===== src/rtl/syn_fifo_pkg.sv =====
// syn_fifo_pkg: width helpers and configuration checks shared by the syn_fifo_param files.
package syn_fifo_pkg;

    function automatic int addr_w(input int depth);
        return $clog2(depth);
    endfunction

    function automatic int ptr_w(input int depth);
        return $clog2(depth) + 1;
    endfunction

    function automatic bit cfg_ok(input int depth, input int width, input int af, input int ae);
        return (width >= 1) && (depth >= 2) && ((depth & (depth - 1)) == 0) &&
               (af >= 1) && (af <= depth) && (ae >= 0) && (ae <= depth - 1);
    endfunction

endpackage


===== src/rtl/syn_fifo_ptr.sv =====
// syn_fifo_ptr: wrap-bit pointer counter; the MSB toggles each pass through the array.
module syn_fifo_ptr #(
    parameter int pw = 4
) (
    input  logic          clk,
    input  logic          rst,
    input  logic          inc,
    output logic [pw-1:0] ptr
);

    always_ff @(posedge clk or posedge rst) begin
        if (rst) ptr <= '0;
        else if (inc) ptr <= ptr + pw'(1);
    end

endmodule


===== src/rtl/syn_fifo_param.sv =====
// syn_fifo_param: parametrised single-clock FIFO with count, threshold and sticky error flags.
// SYN_FIFO_FWFT_EN selects first-word-fall-through reads instead of the registered read.
module syn_fifo_param
    import syn_fifo_pkg::*;
#(
    parameter int d_width   = 8,
    parameter int d_depth   = 8,
    parameter int af_thresh = d_depth - 2,
    parameter int ae_thresh = 2
) (
    input  logic                       clk,
    input  logic                       rst,
    input  logic [d_width-1:0]         w_data,
    input  logic                       w_en,
    input  logic                       r_en,
    input  logic                       err_clr,
    output logic [d_width-1:0]         r_data,
    output logic                       r_valid,
    output logic                       isEmpty,
    output logic                       isFull,
    output logic                       isAlmostFull,
    output logic                       isAlmostEmpty,
    output logic [$clog2(d_depth):0]   count,
    output logic                       overflow,
    output logic                       underflow
);

    localparam int aw = addr_w(d_depth);
    localparam int pw = ptr_w(d_depth);
    localparam logic [pw-1:0] af = pw'(af_thresh);
    localparam logic [pw-1:0] ae = pw'(ae_thresh);

    if (!cfg_ok(d_depth, d_width, af_thresh, ae_thresh)) begin : g_cfg_err
        $error("syn_fifo_param: invalid depth/width/threshold configuration");
    end

    logic [d_width-1:0] mem [d_depth];
    logic [pw-1:0]      w_ptr, r_ptr;
    logic               w_acc, r_acc;

    assign isEmpty       = w_ptr == r_ptr;
    assign isFull        = (w_ptr[aw-1:0] == r_ptr[aw-1:0]) && (w_ptr[aw] != r_ptr[aw]);
    assign count         = w_ptr - r_ptr;
    assign isAlmostFull  = count >= af;
    assign isAlmostEmpty = count <= ae;
    assign w_acc         = w_en && !isFull;
    assign r_acc         = r_en && !isEmpty;

    syn_fifo_ptr #(.pw(pw)) u_w_ptr (.clk(clk), .rst(rst), .inc(w_acc), .ptr(w_ptr));
    syn_fifo_ptr #(.pw(pw)) u_r_ptr (.clk(clk), .rst(rst), .inc(r_acc), .ptr(r_ptr));

    always_ff @(posedge clk) begin
        if (w_acc) mem[w_ptr[aw-1:0]] <= w_data;
    end

    // a new error in the same cycle as err_clr keeps the flag set
    always_ff @(posedge clk or posedge rst) begin
        if (rst) begin
            overflow  <= 1'b0;
            underflow <= 1'b0;
        end else begin
            overflow  <= (w_en && isFull) || (overflow && !err_clr);
            underflow <= (r_en && isEmpty) || (underflow && !err_clr);
        end
    end

`ifdef SYN_FIFO_FWFT_EN
    assign r_data  = mem[r_ptr[aw-1:0]];
    assign r_valid = !isEmpty;
`else
    always_ff @(posedge clk or posedge rst) begin
        if (rst) begin
            r_data  <= '0;
            r_valid <= 1'b0;
        end else begin
            r_valid <= r_acc;
            if (r_acc) r_data <= mem[r_ptr[aw-1:0]];
        end
    end
`endif

endmodule


===== config.mk =====
export PLATFORM = ihp-sg13g2
export DESIGN_NAME = syn_fifo_param
export DESIGN_NICKNAME = d
export VERILOG_FILES = /design/src/rtl/syn_fifo_pkg.sv /design/src/rtl/syn_fifo_ptr.sv /design/src/rtl/syn_fifo_param.sv
export SDC_FILE = /design/constraint.sdc
export NUM_CORES = 1
export LEC_CHECK = 0
export ABC_CLOCK_PERIOD_IN_PS = 1900
export BUFFER_PORTS_ARGS = -buffer_cell sg13g2_buf_2
export CAP_MARGIN = 0
export CORE_MARGIN = 25
export CORE_UTILIZATION = 59
export CTS_BUF_LIST = sg13g2_buf_2
export CTS_CLUSTER_DIAMETER = 80
export DETAILED_ROUTE_END_ITERATION = 10
export PLACE_DENSITY = 0.82
export SYNTH_ARGS = -nofsm -noshare
export SYNTH_HDL_FRONTEND = slang
export SYNTH_SLANG_ARGS = --single-unit

===== constraint.sdc =====
create_clock -name clk -period 1.9 [get_ports clk]
set_clock_uncertainty 0.2 [all_clocks]
set_input_delay 0.19 -clock clk [delete_from_list [all_inputs] [get_ports clk]]
set_output_delay 0.19 -clock clk [all_outputs]
set_load 0.02 [all_outputs]

===== ihp-sg13g2_excerpts/config.mk =====
# From ihp-sg13g2/config.mk (excerpt)
# A value set with ?= is a default, which the design's own settings replace.
export DONT_USE_CELLS += \
sg13g2_lgcp_1 \
sg13g2_sighold \
sg13g2_slgcp_1 \
sg13g2_dfrbp_2
export CORE_MARGIN ?= 17.5
export PLACE_DENSITY ?= 0.65
export MIN_ROUTING_LAYER    ?= Metal2
export MAX_ROUTING_LAYER    ?= Metal5

===== ihp-sg13g2_excerpts/tech.lef =====
# From ihp-sg13g2/lef/sg13g2_tech.lef (excerpt)
LAYER Metal2
  TYPE ROUTING ;
  DIRECTION VERTICAL ;
  PITCH 0.48 ;
  WIDTH 0.20 ;
END Metal2
LAYER Metal3
  TYPE ROUTING ;
  DIRECTION HORIZONTAL ;
  PITCH 0.42 ;
  WIDTH 0.20 ;
END Metal3
LAYER Metal4
  TYPE ROUTING ;
  DIRECTION VERTICAL ;
  PITCH 0.48 ;
  WIDTH 0.20 ;
END Metal4
LAYER Metal5
  TYPE ROUTING ;
  DIRECTION HORIZONTAL ;
  PITCH 0.42 ;
  WIDTH 0.20 ;
END Metal5
# From ihp-sg13g2/lef/sg13g2_stdcell.lef (excerpt)
SITE CoreSite
  CLASS CORE ;
  SIZE 0.48 BY 3.78 ;
END CoreSite

===== ihp-sg13g2_excerpts/setRC.tcl =====
# From ihp-sg13g2/setRC.tcl (excerpt)
# kohm/um and pF/um, for estimates until the routed wires are extracted.
set_layer_rc -layer Metal2 -resistance 2.53519E-03 -capacitance 1.69121E-04
set_layer_rc -layer Metal3 -resistance 1.54329E-03 -capacitance 1.82832E-04
set_layer_rc -layer Metal4 -resistance 6.31424E-04 -capacitance 1.66454E-04
set_layer_rc -layer Metal5 -resistance 6.84051E-04 -capacitance 8.57431E-05
set_wire_rc -signal -resistance 2.07259E-03 -capacitance 1.73072E-04
set_wire_rc -clock -resistance 2.48603E-03 -capacitance 1.44812E-04

===== ihp-sg13g2_excerpts/cells.lib =====
/* Parts of the Liberty data used for synthesis and timing (excerpt, values as in the source). It
   holds, for a selection of cell families, the type with the most total area after synthesis of the
   first run. It also covers part of the worst setup path after synthesis of the first run. Some of
   that path's arcs have their delay table, with only the index points near the path's slews and
   loads. Of an arc's conditions, only those that set its delay on the path are kept. The other
   tables are samples, cut to their first index points. Everything else is left out. */
/* ihp-sg13g2/lib/sg13g2_stdcell_typ_1p20V_25C.lib */
library (sg13g2_stdcell_typ_1p20V_25C) {
  delay_model : table_lookup;
  capacitive_load_unit (1,pf);
  leakage_power_unit : "1pW";
  time_unit : "1ns";
  voltage_unit : "1V";
  nom_temperature : 25;
  nom_voltage : 1.2;
  operating_conditions (sg13g2_stdcell_typ_1p20V_25C) {
    process : 1;
    temperature : 25;
    voltage : 1.2;
  }
  lu_table_template (TIMING_DELAY_7x7ds1) {
    variable_1 : input_net_transition;
    variable_2 : total_output_net_capacitance;
  }
  power_lut_template (passive_POWER_7x1ds1) {
    variable_1 : input_transition_time;
  }
  cell (sg13g2_buf_4) {
    area : 14.5152;
    pin (X) {
      direction : "output";
      function : "A";
      max_capacitance : 1.2;
      timing () {
        related_pin : "A";
        timing_sense : positive_unate;
        timing_type : combinational;
        cell_rise (TIMING_DELAY_7x7ds1) {
          index_1 ("0.0186, 0.0966");
          index_2 ("0.001, 0.0936, 0.156");
          values ( \
            "0.0708627, 0.146472, 0.190494", \
            "0.112562, 0.189354, 0.233147" \
          );
        }
      }
    }
    pin (A) {
      direction : "input";
      capacitance : 0.00370215;
      rise_capacitance : 0.0038592;
      fall_capacitance : 0.00354511;
    }
  }
  cell (sg13g2_dfrbpq_1) {
    area : 48.9888;
    cell_leakage_power : 510.516;
    pin (Q) {
      direction : "output";
      function : "IQ";
      max_capacitance : 0.3;
      timing () {
        related_pin : "CLK";
        timing_sense : non_unate;
        timing_type : rising_edge;
        cell_fall (TIMING_DELAY_7x7ds1) {
          index_1 ("0.0186, 0.0966");
          index_2 ("0.001, 0.0234");
          values ( \
            "0.154285, 0.209118", \
            "0.191894, 0.246853" \
          );
        }
      }
    }
    pin (CLK) {
      direction : "input";
      capacitance : 0.00276968;
      rise_capacitance : 0.00296935;
      fall_capacitance : 0.00253673;
      internal_power () {
        rise_power (passive_POWER_7x1ds1) {
          index_1 ("0.0186, 0.0966");
          values ( \
            "0.0110468, 0.0106605" \
          );
        }
      }
    }
    pin (D) {
      direction : "input";
      capacitance : 0.00141962;
      rise_capacitance : 0.00140953;
      fall_capacitance : 0.00142972;
    }
    pin (RESET_B) {
      direction : "input";
      capacitance : 0.00508666;
      rise_capacitance : 0.00509659;
      fall_capacitance : 0.00507838;
    }
    ff (IQ,IQN) {
      clear : "RESET_B'";
      clocked_on : "CLK";
      next_state : "D";
    }
  }
  cell (sg13g2_mux2_1) {
    area : 18.144;
    cell_leakage_power : 246.339;
    pin (X) {
      direction : "output";
      function : "(!S*A0)+(S*A1)";
      max_capacitance : 0.3;
      timing () {
        related_pin : "S";
        timing_sense : negative_unate;
        timing_type : combinational;
        when : "(A0 * !A1)";
        cell_fall (TIMING_DELAY_7x7ds1) {
          index_1 ("0.174, 0.3294");
          index_2 ("0.001, 0.0234");
          values ( \
            "0.193266, 0.259153", \
            "0.223782, 0.289763" \
          );
        }
      }
    }
    pin (A0) {
      direction : "input";
      capacitance : 0.00278055;
      rise_capacitance : 0.00282301;
      fall_capacitance : 0.00273808;
    }
    pin (A1) {
      direction : "input";
      capacitance : 0.00288461;
      rise_capacitance : 0.0029269;
      fall_capacitance : 0.00284232;
    }
    pin (S) {
      direction : "input";
      capacitance : 0.00505031;
      rise_capacitance : 0.00509659;
      fall_capacitance : 0.00500403;
    }
  }
  cell (sg13g2_nand4_1) {
    area : 10.8864;
    pin (Y) {
      direction : "output";
      function : "!(A*B*C*D)";
      max_capacitance : 0.3;
      timing () {
        related_pin : "D";
        timing_sense : negative_unate;
        timing_type : combinational;
        cell_rise (TIMING_DELAY_7x7ds1) {
          index_1 ("0.0966, 0.174");
          index_2 ("0.001, 0.0234");
          values ( \
            "0.0675785, 0.143957", \
            "0.0875561, 0.180406" \
          );
        }
      }
    }
    pin (A) {
      direction : "input";
      capacitance : 0.00287103;
      rise_capacitance : 0.00290247;
      fall_capacitance : 0.00283958;
    }
    pin (B) {
      direction : "input";
      capacitance : 0.00301034;
      rise_capacitance : 0.00310698;
      fall_capacitance : 0.00291369;
    }
    pin (C) {
      direction : "input";
      capacitance : 0.00302907;
      rise_capacitance : 0.00313842;
      fall_capacitance : 0.00291972;
    }
    pin (D) {
      direction : "input";
      capacitance : 0.00299934;
      rise_capacitance : 0.00312127;
      fall_capacitance : 0.00287742;
    }
  }
  cell (sg13g2_xnor2_1) {
    area : 14.5152;
    cell_leakage_power : 194.767;
    pin (Y) {
      direction : "output";
      function : "!(A^B)";
      max_capacitance : 0.3;
    }
    pin (A) {
      direction : "input";
      capacitance : 0.00562179;
      rise_capacitance : 0.00565498;
      fall_capacitance : 0.0055886;
    }
    pin (B) {
      direction : "input";
      capacitance : 0.00508831;
      rise_capacitance : 0.00510961;
      fall_capacitance : 0.00506701;
    }
  }
}

=== The excerpt's cells in the synthesized netlist of the first run ===
{| class="wikitable"
|+ Cells by type
! library cell !! count !! area of all instances (µm²)
|-
| dfrbpq_1 || 83 || 4066.1
|-
| mux2_1 || 64 || 1161.2
|-
| xnor2_1 || 14 || 203.2
|-
| buf_4 || 8 || 116.1
|-
| nand4_1 || 4 || 43.5
|-
| other types (25) || 125 || 1593.0
|-
| all cells || 298 || 7183.1
|}

=== Worst setup path after synthesis of the first run, arc by arc ===
OpenSTA, ideal clock, no wires.

* Path kind: register to register
* Launch clock arrival: 0.0000 ns

{| class="wikitable"
|+ Arc by arc
! library cell !! arc !! edges !! input slew (ns) !! fanout !! output load (pF) !! cell delay (ns) !! arrival at the output (ns)
|-
| dfrbpq_1 || CLK->Q || rise->fall || 0.0000 || 1 || 0.0084 || 0.1635 || 0.1635
|-
| buf_8 || A->X || fall->fall || 0.0358 || 10 || 0.0292 || 0.0812 || 0.2447
|-
| xnor2_1 || B->Y || fall->fall || 0.0270 || 4 || 0.0142 || 0.1293 || 0.3740
|-
| nand4_1 || D->Y || fall->rise || 0.1037 || 1 || 0.0039 || 0.0794 || 0.4534
|-
| buf_4 || A->X || rise->rise || 0.0558 || 9 || 0.0290 || 0.1138 || 0.5671
|-
| nand2b_2 || B->Y || rise->fall || 0.0469 || 2 || 0.0108 || 0.0585 || 0.6256
|-
| nor3_2 || C->Y || fall->rise || 0.0494 || 8 || 0.0408 || 0.2375 || 0.8631
|-
| mux2_1 || S->X || rise->fall || 0.2860 || 1 || 0.0014 || 0.2165 || 1.0796
|}

* Data arrival time: 1.0796 ns
* Data required time: 1.5784 ns
* Setup slack: 0.4988 ns

==> results.md, run 1 <==
- The initial detailed-routing violation count is 147.
- The core region is about 12,000 um2.
- The number of setup violations in the final report is 0.
- The number of clock sinks is 83.
- In this run the count of I/O pins placed on the die edge is 32.
- In this run the top signal layer used is Metal5.
- The number of max-fanout violations in the final report is 1.
- IR analysis of the VDD net gives a maximum drop of just under 7000 uV.
- The total wirelength of the detailed-routed design is between 10 and 15 mm.
- The detailed placement HPWL is 8.36 mm.
- The setup TNS is 0 ns.
- The number of global-route vias before repair came to 2,753.
- The buffer cell driving the clock tree root is sg13g2_buf_2.
- The sequential fraction of the synthesis area is 56.6%.
- For this design the static power due to leakage is 255 nW.
- The count of buffers inserted at the top-level ports is 31.
- The multi-input combinational cells in the finished layout cover a total of about 2800 um2.
- The peak fanout along the critical path is 5.
- The total area of sequential cells is around 4100 um2.
- Routability-driven placement finished with a final weighted congestion of 0.518.
- Using the TritonRoute via totals, the vias-per-cell ratio works out to roughly 5.9.
- The overall overflow remaining after global route is 0.
- The setup check on the worst reg-to-reg path leaves a slack of roughly 0.17 ns.
- The post-synthesis area per instance is 24.1 um2.
- The maximum achievable frequency is 567 MHz.
- The data required time at the worst endpoint is 1.51 ns.
- The critical path startpoint is u_r_ptr.ptr[0].
- After synthesis, the netlist uses 30 different library cells.
- Dividing the detail-routed wire length by the instance count gives 26.7 um.
- The number of routed nets with antenna violations is 0.
- The number of tap cells inserted is 0.
- The y dimension of the die is 160 um.
- The filler cell count is 474.
- The pin count of the biggest net entering global routing is 17.
- After synthesis the netlist holds a flip-flop and latch count of between 80 and 90.
- The worst relative slew slack is between 70% and 80%.
- In this run the cell area of the synthesized design comes to 7180 um2.
- The startpoint identified for the worst register-to-register timing path is u_w_ptr.ptr[0].
- For this block, wires on Metal2 add up to 6.01 mm.
- The initial utilization of the core area, before any placement, comes to 62.0%.
- The final setup slack of the worst path is about 0.14 ns.
- The initial antenna violation count is 0.
- The final hold violation count is 0.
- The clock period could shrink to 1.76 ns.
- The tightest min-delay check is of the register to register type.
- The ratio of cells with drive above 1 in the final layout is approximately 15%.
- The deepest clock path buffer count is 2.
- The share of the cycle needed by the critical path after routing is 92.8%.
- The final reports fail on max-fanout violations.
- For this run, the number of Yosys warnings is 1.
- The clock insertion delay at the later pin of the skew report is ~0.33 ns.
- The total global-route track usage is 6.47%.
- Setup repair after global routing left no endpoint under its margin.
- The worst reg-to-reg path cell count is 5.
- The CTS tree is built.
- Detailed routing placed a total of roughly 5.5 mm of wire on Metal3.
- The global-route wire length before repair is 18.4 mm.
- The max-slew violation total from the final report is 0.
- In the synthesized netlist, the number of instances is 298.
- The power density normalized to cell area is 849 nW/um2.
- For this block, the via count after detailed routing is 2,616.
- The most critical setup path has its endpoint at isAlmostFull.
- The flow ran to the end, but the final reports show violations.
- 0 antenna diodes ended up in the layout.
- The category of the critical setup timing path is register to primary output.
- The first TritonRoute pass finished after 5 iterations.
- The worst setup path is captured at a primary output.
- The die width is 160 um.
- For the pin with the worst max-slew slack, the measured transition is 0.527 ns.
- After the last flow step, the layout net total stands at 447.
- The clock-pin slew on the worst setup and hold paths is 0.06 ns.
- The floorplan die area is 25,700 um2.
- STA classifies the critical path startpoint as a register.
- The DRC violation count after routing is 0.
- In this run the core area contains 28 standard-cell rows.
- Prior to clock tree synthesis, the placed netlist has a worst setup slack of 0.0157 ns.
- The data arrival at the endpoint of the critical path is ~1.4 ns.
- The number of levels the H-tree was split into is 4.
- Detailed routing placed a total of 377 um of wire on Metal4.
- The number of clock buffers added by TritonCTS is 17.
- In this run the critical register-to-register path is captured at mem[5][7].
- The area added between synthesis and finish is 17.4%.
- Across the run, the number of max-cap violations was 0.
sequential cells by signal, summed over array words and instances (netlist names):
name,cells
mem,64
r_data,8
u_r_ptr.ptr,4
u_w_ptr.ptr,4
overflow,1
r_valid,1
underflow,1
report_power, final:
part | switching, mW | internal [mW]
Combinational | 1.24 | 1.49
Clock | 0.385 | 0.195
Sequential | 0.312 | 3.54
cell families (layout without fill, tap and decap cells):
| kind of cell | count (synthesis) | count (layout) | synth area share (%) |
|---|---|---|---|
| compound gates | 33 | 33 | 4.34 |
| xor+xnor | 16 | 16 | 3.23 |
| buf+inv | 29 | 113 | 3.89 |
| flops | 83 | 83 | 56.6 |
| mux | 80 | 80 | 24.7 |
| other cells | 1 | 64 | 0.101 |
| simple gates | 56 | 56 | 7.17 |
cell usage in the layout, fill, tap and decap left out, drive strengths merged, types with 14 or more instances in the layout:
cell          n
nand2        15
xnor2        14
a21oi        16
dlygate4sd3  14
buf          78
mux4         16
dfrbpq       83
inv          21
mux2         64
tiehi        64
metal layers:
layer	track usage (%)	vias up
Metal2	15.9	1181
Metal4	0.0349	2
Metal5	0	-
Metal3	10.5	74
Metal1	-	1359
cell type report:
cell class	count	area share [%]
sequential	83	48.2
multi-input combinational	185	33.6
timing repair buffer	75	9.42
tie	64	5.51
clock buffer	17	1.83
clock inverter	13	0.839
inverter	8	0.516
worst min path at each step:
stage	startpoint	to	depth (start not counted)
2_1_floorplan	u_w_ptr.ptr[3]	u_w_ptr.ptr[3]	1
3_3_place_gp	r_data[1]	r_data[1]	2
3_5_place_dp	r_data[2]	r_data[2]	2
4_1_cts	rst	u_w_ptr.ptr[3]	2
5_1_grt	r_data[7]	r_data[7]	2
6_report	r_data[5]	r_data[5]	2
synthesized netlist by cell type, drive strengths merged:
cell,number,area share [%]
dfrbpq,83,57
mux2,64,16
buf,21,3.3
a21oi,16,2.0
mux4,16,8.5
nand2,15,1.6
xnor2,14,2.8
nor2b,13,1.6
o21ai,13,1.6
inv,8,0.61
nand3,6,0.76
nor2,5,0.51
nand2b,4,0.58
nand4,4,0.61
nor3,3,0.58
a22oi,2,0.30
and2,2,0.25
nand3b,2,0.35
xor2,2,0.40
a21o,1,0.18
a221oi,1,0.20
and4,1,0.20
or2,1,0.13
tiehi,1,0.10
per-stage QoR:
stage | util (%) | area (um2) | hold slack, ns | total power, mW | cells
global route | 72.8 | 8440 | 0.111 | 7.57 | 445
CTS | 71.7 | 8300 | 0.00875 | 7.11 | 436
finish | 72.8 | 8440 | 0.0896 | 7.16 | 445
global placement | 67.7 | 7850 | 0.0704 | 6.42 | 392
detailed placement | 67.7 | 7850 | 0.0750 | 6.50 | 392
floorplan | - | 7640 | 0.0816 | 5.84 | 361
worst max-delay path, cell delays in order (launching register included):
cell             delay [ns]
sg13g2_dfrbpq_2        0.22
sg13g2_nor2b_2         0.14
sg13g2_buf_1           0.11
sg13g2_buf_1           0.08
sg13g2_o21ai_1         0.05
sg13g2_nand2_1         0.05
sg13g2_a21oi_1         0.07
sg13g2_a221oi_1        0.17
sg13g2_buf_2           0.15
what timing repair did:
item	4_1_cts	5_1_grt
resized for setup	2	9
hold endpoints to repair	73	6
setup buffers	1	8
setup endpoints to repair	10	22
hold buffers	13	1
pin swaps	1	4
Note: power is estimated with default switching activity, not from simulation.
==> inputs of run 2 (changes only) <==
- ABC_CLOCK_PERIOD_IN_PS: 1900 -> 1600
- CORE_UTILIZATION: 59 -> 55
- PLACE_DENSITY: 0.82 -> 0.8
- clock period: 1.9 -> 1.6 ns (I/O delays scaled with it)
==> results.md, run 2 (same netlist as run 1, synthesis figures left out) <==
- The area of the core was 12,500 um2 (was 11,600 um2).
- The source of the worst register-to-register timing path is u_r_ptr.ptr[1] (was u_w_ptr.ptr[0]).
- The routed wire length on Metal4 is 566 um (was 377 um).
- The clock-pin slew on the worst setup and hold paths is 0.07 ns (was 0.06 ns).
- The y dimension of the die came to 164 um (was 160 um).
- The setup TNS is -0.474 ns (was 0 ns).
- The number of setup violations in the final report is 10 (was 0).
- The power density normalized to cell area is 1010 nW/um2 (was 849 nW/um2).
- Setup repair after global routing missed its margin: true (was false).
- Violated checks: max-fanout violations, negative setup slack (was max-fanout violations).
- The number of rows created at floorplan was 29 (was 28).
- The share of the cycle needed by the critical path after routing is 108%.
- The filler cell count was 523 (was 474).
- The total of max-cap violations is 0 (unchanged).
- The ratio of cells with drive above 1 in the final layout is 19.4% (was 15.3%).
- The detailed placement HPWL came to 8.50 mm (was 8.36 mm).
- The overall overflow remaining after global route was 0 (unchanged).
- The number of levels the H-tree was split into is 4 (unchanged).
- The number of I/O pins was 32 (unchanged).
- The deepest clock path buffer count is 2 (unchanged).
- The global-route wire length before repair is 18.7 mm (was 18.4 mm).
- Worst path cell trace: nor2b_2, buf_1, a21oi_2, nor2_2, buf_1, nand2_1, a22oi_1, buf_2 (was nor2b_2, buf_1, buf_1, o21ai_1, nand2_1, a21oi_1, a221oi_1, buf_2).
- The final setup slack of the worst path came to -0.128 ns (was 0.137 ns).
- The data required time at the worst endpoint is 1.24 ns (was 1.51 ns).
- The number of gates on the worst path with buffers counted was 8 (unchanged).
- The buffers plus inverters on the worst setup path was 3 (unchanged).
- The number of clock sinks is 83 (unchanged).
- The cell class contributing the biggest share of worst-path delay is simple AND/OR/NAND/NOR gates (was buffers and inverters).
- The DRC violation count after routing was 0 (unchanged).
- The internal reg-to-reg setup slack is 0 ns (was 0.17 ns).
- The via count is 2,761 (was 2,616).
- The number of tap cells inserted is 0 (unchanged).
- The number of global-route vias before repair is 2,741 (was 2,753).
- Result of the run: finished with violations (unchanged).
- The number of max-fanout violations in the final report was 1 (unchanged).
- The biggest cell delay along the critical path came to 0.22 ns (about the same).
- The effective utilization at floorplan is 57.6% (was 62.0%).
- The initial detailed-routing violation count is 214 (was 147).
- The leakage power summed over all cells is 292 nW (was 255 nW).
- The number of flip-flops in the largest register is 64 (unchanged).
- The combined area of the multi-input logic cells came to 2860 um2 (was 2840 um2).
- The smallest hold slack is 0.0915 ns (was 0.0896 ns).
- The per-cell routed wire length is 27.1 um (was 26.7 um).
- The top routing layer in use is Metal4 (was Metal5).
- The Metal2 wire length is 7.11 mm (was 6.01 mm).
- The category of the critical setup timing path was register to primary output (unchanged).
- The number of buffers created by CTS is 17 (unchanged).
- The total global-route track usage came to 6.39% (was 6.47%).
- The area added between synthesis and finish was 22.8% (was 17.4%).
- The buffer cell driving the clock tree root is sg13g2_buf_2 (unchanged).
- The worst relative slew slack came to 89.8% (was 79.0%).
- The cell at the slowest stage of the critical path was sg13g2_dfrbpq_2 (unchanged).
- Timing would allow up to 579 MHz.
- The post-detailed-route via-to-cell ratio was 5.81 (was 5.88).
- The total power after layout is 8.94 mW (was 7.16 mW).
- The count of buffers inserted at the top-level ports was 31 (unchanged).
- The final hold violation count is 0 (unchanged).
- The kind of end point of the critical path is a primary output (unchanged).
- The max-slew violation total from the final report came to 0 (unchanged).
- The total area of sequential cells is 4080 um2 (was 4070 um2).
- The clock insertion delay at the later pin of the skew report is 0.34 ns (was 0.33 ns).
- The number of nets in the final layout was 477 (was 447).
- The number of routed nets with antenna violations is 0 (unchanged).
- The maximum vdd ir drop is 17,400 uV (was 6800 uV).
- The initial antenna violation count is 0 (unchanged).
- The iteration count of the initial detailed-routing pass is 6 (was 5).
- The post-route non-filler standard cell count came to 475 (was 445).
- The CTS tree was built (unchanged).
- The type of element launching the critical path is a register (unchanged).
- The data arrival at the endpoint of the critical path came to 1.37 ns (about the same).
- The critical path startpoint was u_r_ptr.ptr[0] (unchanged).
- The measured slew at the worst slew-check pin is 0.255 ns (was 0.527 ns).
- The most common cell after layout, fill and taps aside was sg13g2_dfrbpq_1 (unchanged).
- The instance count after placement with tap cells included is 406 (was 392).
- The pin count of the biggest net entering global routing was 17 (unchanged).
- The wire length on Metal3 is 5.21 mm (was 5.45 mm).
- The cell depth of the worst hold path came to 2 (unchanged).
- The total wirelength of the detailed-routed design was 12.9 mm (was 11.9 mm).
- The count of inserted antenna diode cells came to 0 (unchanged).
- The worst min-delay path class is register to register (unchanged).
- The weighted congestion at the end of routability-driven global placement is 0.528 (was 0.518).
- The worst path in the final design needs a cycle of 1.73 ns, including I/O delays and setup.
- The hold path startpoint is r_data[7] (was r_data[5]).
- The pre-CTS setup slack is 0.0825 ns (was 0.0157 ns).
- The most numerous cell on the critical path is sg13g2_buf_1 (unchanged).
- The worst reg-to-reg path cell count is 8 (was 5).
- The peak fanout along the critical path is 8 (was 5).
- Commonest non-fill, non-tap cells in the layout: sg13g2_dfrbpq_1, sg13g2_mux2_1, sg13g2_tiehi, sg13g2_buf_2, sg13g2_buf_1 (was sg13g2_dfrbpq_1, sg13g2_mux2_1, sg13g2_tiehi, sg13g2_buf_2, sg13g2_inv_1).
- The die width is 164 um (was 160 um).
- The floorplan die area came to 27,000 um2 (was 25,700 um2).
-- run 2: cell types whose count changed in the layout (fill, tap and decap cells not counted), moves of 2 or more --
cell / change
sg13g2_buf_8: +6
sg13g2_a21oi_1: -2
sg13g2_inv_1: -2
sg13g2_dfrbpq_2: +4
sg13g2_dfrbpq_1: -4
sg13g2_buf_1: +19
sg13g2_nor2_2: +2
sg13g2_a21oi_2: +2
sg13g2_nor2_1: -2
sg13g2_buf_4: +6
-- run 2: what timing repair did --
action | CTS | global route
hold buffers | 12 | 1
setup buffers | 13 | 13
endpoints found under the hold margin | 73 | 3
endpoints found under the setup margin | 5 | 64
cloned | 0 | 0
pin swaps | 4 | 6
gates resized for setup | 22 | 30
-- run 2: cell type report --
cell class	count	area share (%)
inverters	8	0.576
multi-input cells	185	32.4
flip-flops and latches	83	46.2
clock inverters	13	0.802
repair buffers	105	13.0
tie cells	64	5.27
clock buffers	17	1.75
-- run 2: stage by stage --
stage                     util (%)  area [um2]
final                         70.7        8820
after global routing          70.7        8820
after CTS                     68.5        8550
after detailed placement      63.8        7960
after global placement        63.8        7960
after floorplan                  -        7640
-- run 2: tightest hold or removal path, cell delays in order, from the launching register on --
cell             delay, ns
sg13g2_dfrbpq_1       0.19
sg13g2_nand2_1        0.04
sg13g2_o21ai_1        0.04
-- run 2: where the power goes --
group | total (mW) | internal [mW] | switching [mW]
Sequential | 4.58 | 4.21 | 0.370
Combinational | 3.68 | 2.05 | 1.63
Clock | 0.687 | 0.232 | 0.456
Total | 8.94 | 6.49 | 2.45
-- run 2: worst paths after layout --
check                                endpoint
worst min-delay path                r_data[7]
max in group asynchronous             r_valid
min in group asynchronous           r_data[1]
worst max-delay path            isAlmostEmpty
worst max register to register      mem[6][1]
worst min register to register      r_data[7]
-- run 2: layer usage --
layer   GRT usage (%)  vias to the layer above
Metal5              0                        -
Metal4          0.136                        0
Metal3           9.88                       84
Metal2           16.3                     1263
Metal1              -                     1414
==> inputs of run 3 (changes only) <==
==> constraint.sdc (replaced) <==
create_clock -name clk -period 1.6 [get_ports clk]
set_clock_uncertainty 0.2 [all_clocks]
set_input_delay 0.08 -clock clk [delete_from_list [all_inputs] [get_ports clk]]
set_output_delay 0.08 -clock clk [all_outputs]
set_load 0.02 [all_outputs]
==> results.md, run 3 (same netlist as run 1, synthesis figures left out) <==
- The post-route non-filler standard cell count is 476 (was 475).
- The number of buffers created by CTS was 17 (unchanged).
- The floorplan die area is 27,000 um2 (unchanged).
- The data required time at the worst endpoint came to 1.32 ns (was 1.24 ns).
- The number of tap cells inserted is 0 (unchanged).
- The total area of sequential cells is 4070 um2 (was 4080 um2).
- The area of the core is 12,500 um2 (unchanged).
- The leakage power summed over all cells is 298 nW (was 292 nW).
- The number of setup violations in the final report is 2 (was 10).
- The count of inserted antenna diode cells was 0 (unchanged).
- The setup TNS is -0.0218 ns (was -0.474 ns).
- The number of max-fanout violations in the final report is 1 (unchanged).
- The final hold violation count is 0 (unchanged).
- The Metal2 wire length came to 7.15 mm (was 7.11 mm).
- The total power after layout is 8.94 mW (about the same).
- The iteration count of the initial detailed-routing pass came to 4 (was 6).
- The peak fanout along the critical path is 8 (unchanged).
- The type of element launching the critical path is a register (unchanged).
- The most numerous cell on the critical path is sg13g2_buf_2 (was sg13g2_buf_1).
- The y dimension of the die came to 164 um (unchanged).
- The maximum vdd ir drop came to 12,000 uV (was 17,400 uV).
- The data arrival at the endpoint of the critical path came to 1.33 ns (was 1.37 ns).
- The cell at the slowest stage of the critical path is sg13g2_dfrbpq_2 (unchanged).
- Violated checks: max-fanout violations, negative setup slack (unchanged).
- The effective utilization at floorplan is 57.6% (unchanged).
- The overall overflow remaining after global route came to 0 (unchanged).
- The number of levels the H-tree was split into is 4 (unchanged).
- The initial detailed-routing violation count is 218 (was 214).
- The clock insertion delay at the later pin of the skew report is 0.33 ns (was 0.34 ns).
- The routed wire length on Metal4 is 391 um (was 566 um).
- The area added between synthesis and finish is 22.4% (was 22.8%).
- The die width is 164 um (unchanged).
- The DRC violation count after routing is 0 (unchanged).
- The clock power share is 7.7% (about the same).
- The detailed placement HPWL is 8.93 mm (was 8.50 mm).
- The biggest cell delay along the critical path is 0.20 ns (was 0.22 ns).
- The total global-route track usage came to 6.69% (was 6.39%).
- The measured slew at the worst slew-check pin is 0.413 ns (was 0.255 ns).
- The number of nets in the final layout is 478 (was 477).
- Commonest non-fill, non-tap cells in the layout: sg13g2_dfrbpq_1, sg13g2_mux2_1, sg13g2_buf_2, sg13g2_tiehi, sg13g2_buf_1 (was sg13g2_dfrbpq_1, sg13g2_mux2_1, sg13g2_tiehi, sg13g2_buf_2, sg13g2_buf_1).
- The pin count of the biggest net entering global routing was 17 (unchanged).
- The final setup slack of the worst path is -0.0114 ns (was -0.128 ns).
- The filler cell count is 515 (was 523).
- The total wirelength of the detailed-routed design is 12.9 mm (about the same).
- The worst min-delay path class is register to register (unchanged).
- The wire length on Metal3 was 5.39 mm (was 5.21 mm).
- The part of the total power dissipated in combinational logic is 41.4% (was 41.1%).
- Setup repair after global routing missed its margin: true (unchanged).
- The clock-pin slew on the worst setup and hold paths is 0.07 ns (about the same).
- The share of the cycle needed by the critical path after routing was 101% (was 108%).
- The number of clock sinks is 83 (unchanged).
- The internal reg-to-reg setup slack is 0.04 ns (was 0 ns).
- The buffer cell driving the clock tree root is sg13g2_buf_2 (unchanged).
- The maximum achievable frequency is 621 MHz (was 579 MHz).
- The initial antenna violation count is 0 (unchanged).
- Result of the run: finished with violations (unchanged).
- Worst path cell trace: buf_2, buf_2, buf_8, o21ai_1, a21oi_1, a221oi_1, buf_2 (was nor2b_2, buf_1, a21oi_2, nor2_2, buf_1, nand2_1, a22oi_1, buf_2).
- The internal power consumption came to 6.49 mW (about the same).
- The number of rows created at floorplan is 29 (unchanged).
- The number of I/O pins came to 32 (unchanged).
- The share of power burned in registers is 50.9% (was 51.2%).
- The combined area of the multi-input logic cells is 2860 um2 (about the same).
- The total of max-cap violations is 0 (unchanged).
- The kind of end point of the critical path is a primary output (unchanged).
- The max-slew violation total from the final report is 0 (unchanged).
- The post-detailed-route via-to-cell ratio was 5.69 (was 5.81).
- The power density normalized to cell area is 1020 nW/um2 (was 1010 nW/um2).
- The ratio of cells with drive above 1 in the final layout was 19.3% (was 19.4%).
- The global-route wire length before repair is 19.6 mm (was 18.7 mm).
- The number of global-route vias before repair is 2,858 (was 2,741).
- The buffers plus inverters on the worst setup path is 4 (was 3).
- The switching part of the total is 27.4% (about the same).
- The number of flip-flops in the largest register was 64 (unchanged).
- The category of the critical setup timing path is register to primary output (unchanged).
- The CTS tree is built (unchanged).
- The weighted congestion at the end of routability-driven global placement was 0.531 (was 0.528).
- The number of routed nets with antenna violations is 0 (unchanged).
- The cell class contributing the biggest share of worst-path delay was buffers and inverters (was simple AND/OR/NAND/NOR gates).
- The worst relative slew slack was 83.5% (was 89.8%).
- The via count is 2,708 (was 2,761).
- The instance count after placement with tap cells included is 408 (was 406).
- The most common cell after layout, fill and taps aside is sg13g2_dfrbpq_1 (unchanged).
- The net load switching power was 2.45 mW (about the same).
- The per-cell routed wire length is 27.2 um (was 27.1 um).
- The clock period minus worst slack is 1.61 ns (was 1.73 ns).
- The count of buffers inserted at the top-level ports is 31 (unchanged).
- The deepest clock path buffer count is 2 (unchanged).
-- run 3: final cells by class --
cell class	count	share of cell area (%)
clock buffer	17	1.75
clock inverter	13	0.805
inverter	8	0.557
multi-input combinational	185	32.6
sequential	83	46.3
tie	64	5.28
timing repair buffer	106	12.7
-- run 3: routing by layer --
layer   global-route usage (%)  up-vias  share of wire (%)
Metal1                       -     1421                  -
Metal5                       0        -                  0
Metal3                    10.1       55                 42
Metal2                    17.3     1232                 55
Metal4                   0.136        0                3.0
-- run 3: power by group through the flow --
stage / logic (mW) / registers, mW / clock network [mW]
2_1_floorplan: 2.40 / 4.53 / 0
3_3_place_gp: 3.12 / 4.58 / 0
3_5_place_dp: 3.21 / 4.61 / 0
4_1_cts: 3.49 / 4.55 / 0.702
5_1_grt: 4.00 / 4.62 / 0.778
6_report: 3.70 / 4.55 / 0.688
-- run 3: per-stage QoR --
stage                     worst slack, ns  hold slack, ns  instance area (um2)  utilization [%]
after floorplan                     0.199        -0.00924                 7640                -
after global placement             0.0766          0.0718                 7980             64.0
after detailed placement           0.0308          0.0774                 7980             64.0
after CTS                         -0.0138          0.0965                 8610             69.0
after global routing               -0.156          0.0582                 8790             70.5
final                             -0.0114          0.0952                 8790             70.5
-- run 3: worst paths after layout --
path	to	start	cells after the start
setup / recovery	isAlmostFull	u_r_ptr.ptr[2]	7
hold / removal	r_data[3]	r_data[3]	2
setup reg to reg	mem[5][1]	u_w_ptr.ptr[3]	8
hold reg to reg	r_data[3]	r_data[3]	2
max in group asynchronous	u_r_ptr.ptr[2]	rst	4
min in group asynchronous	u_r_ptr.ptr[1]	rst	3
-- run 3: tightest hold or removal path, delay by kind of cell, from the launching register on --
kind            cells  cell delay (ns)
compound gates      1             0.04
flops               1             0.20
simple gates        1             0.04
-- run 3: what timing repair did --
item                                    4_1_cts  5_1_grt
endpoints found under the hold margin        85        0
resized for setup                            26       19
endpoints found under the setup margin        4       56
hold buffers                                 14        0
gates cloned                                  0        0
pin swaps                                     9       10
setup buffers                                11       14
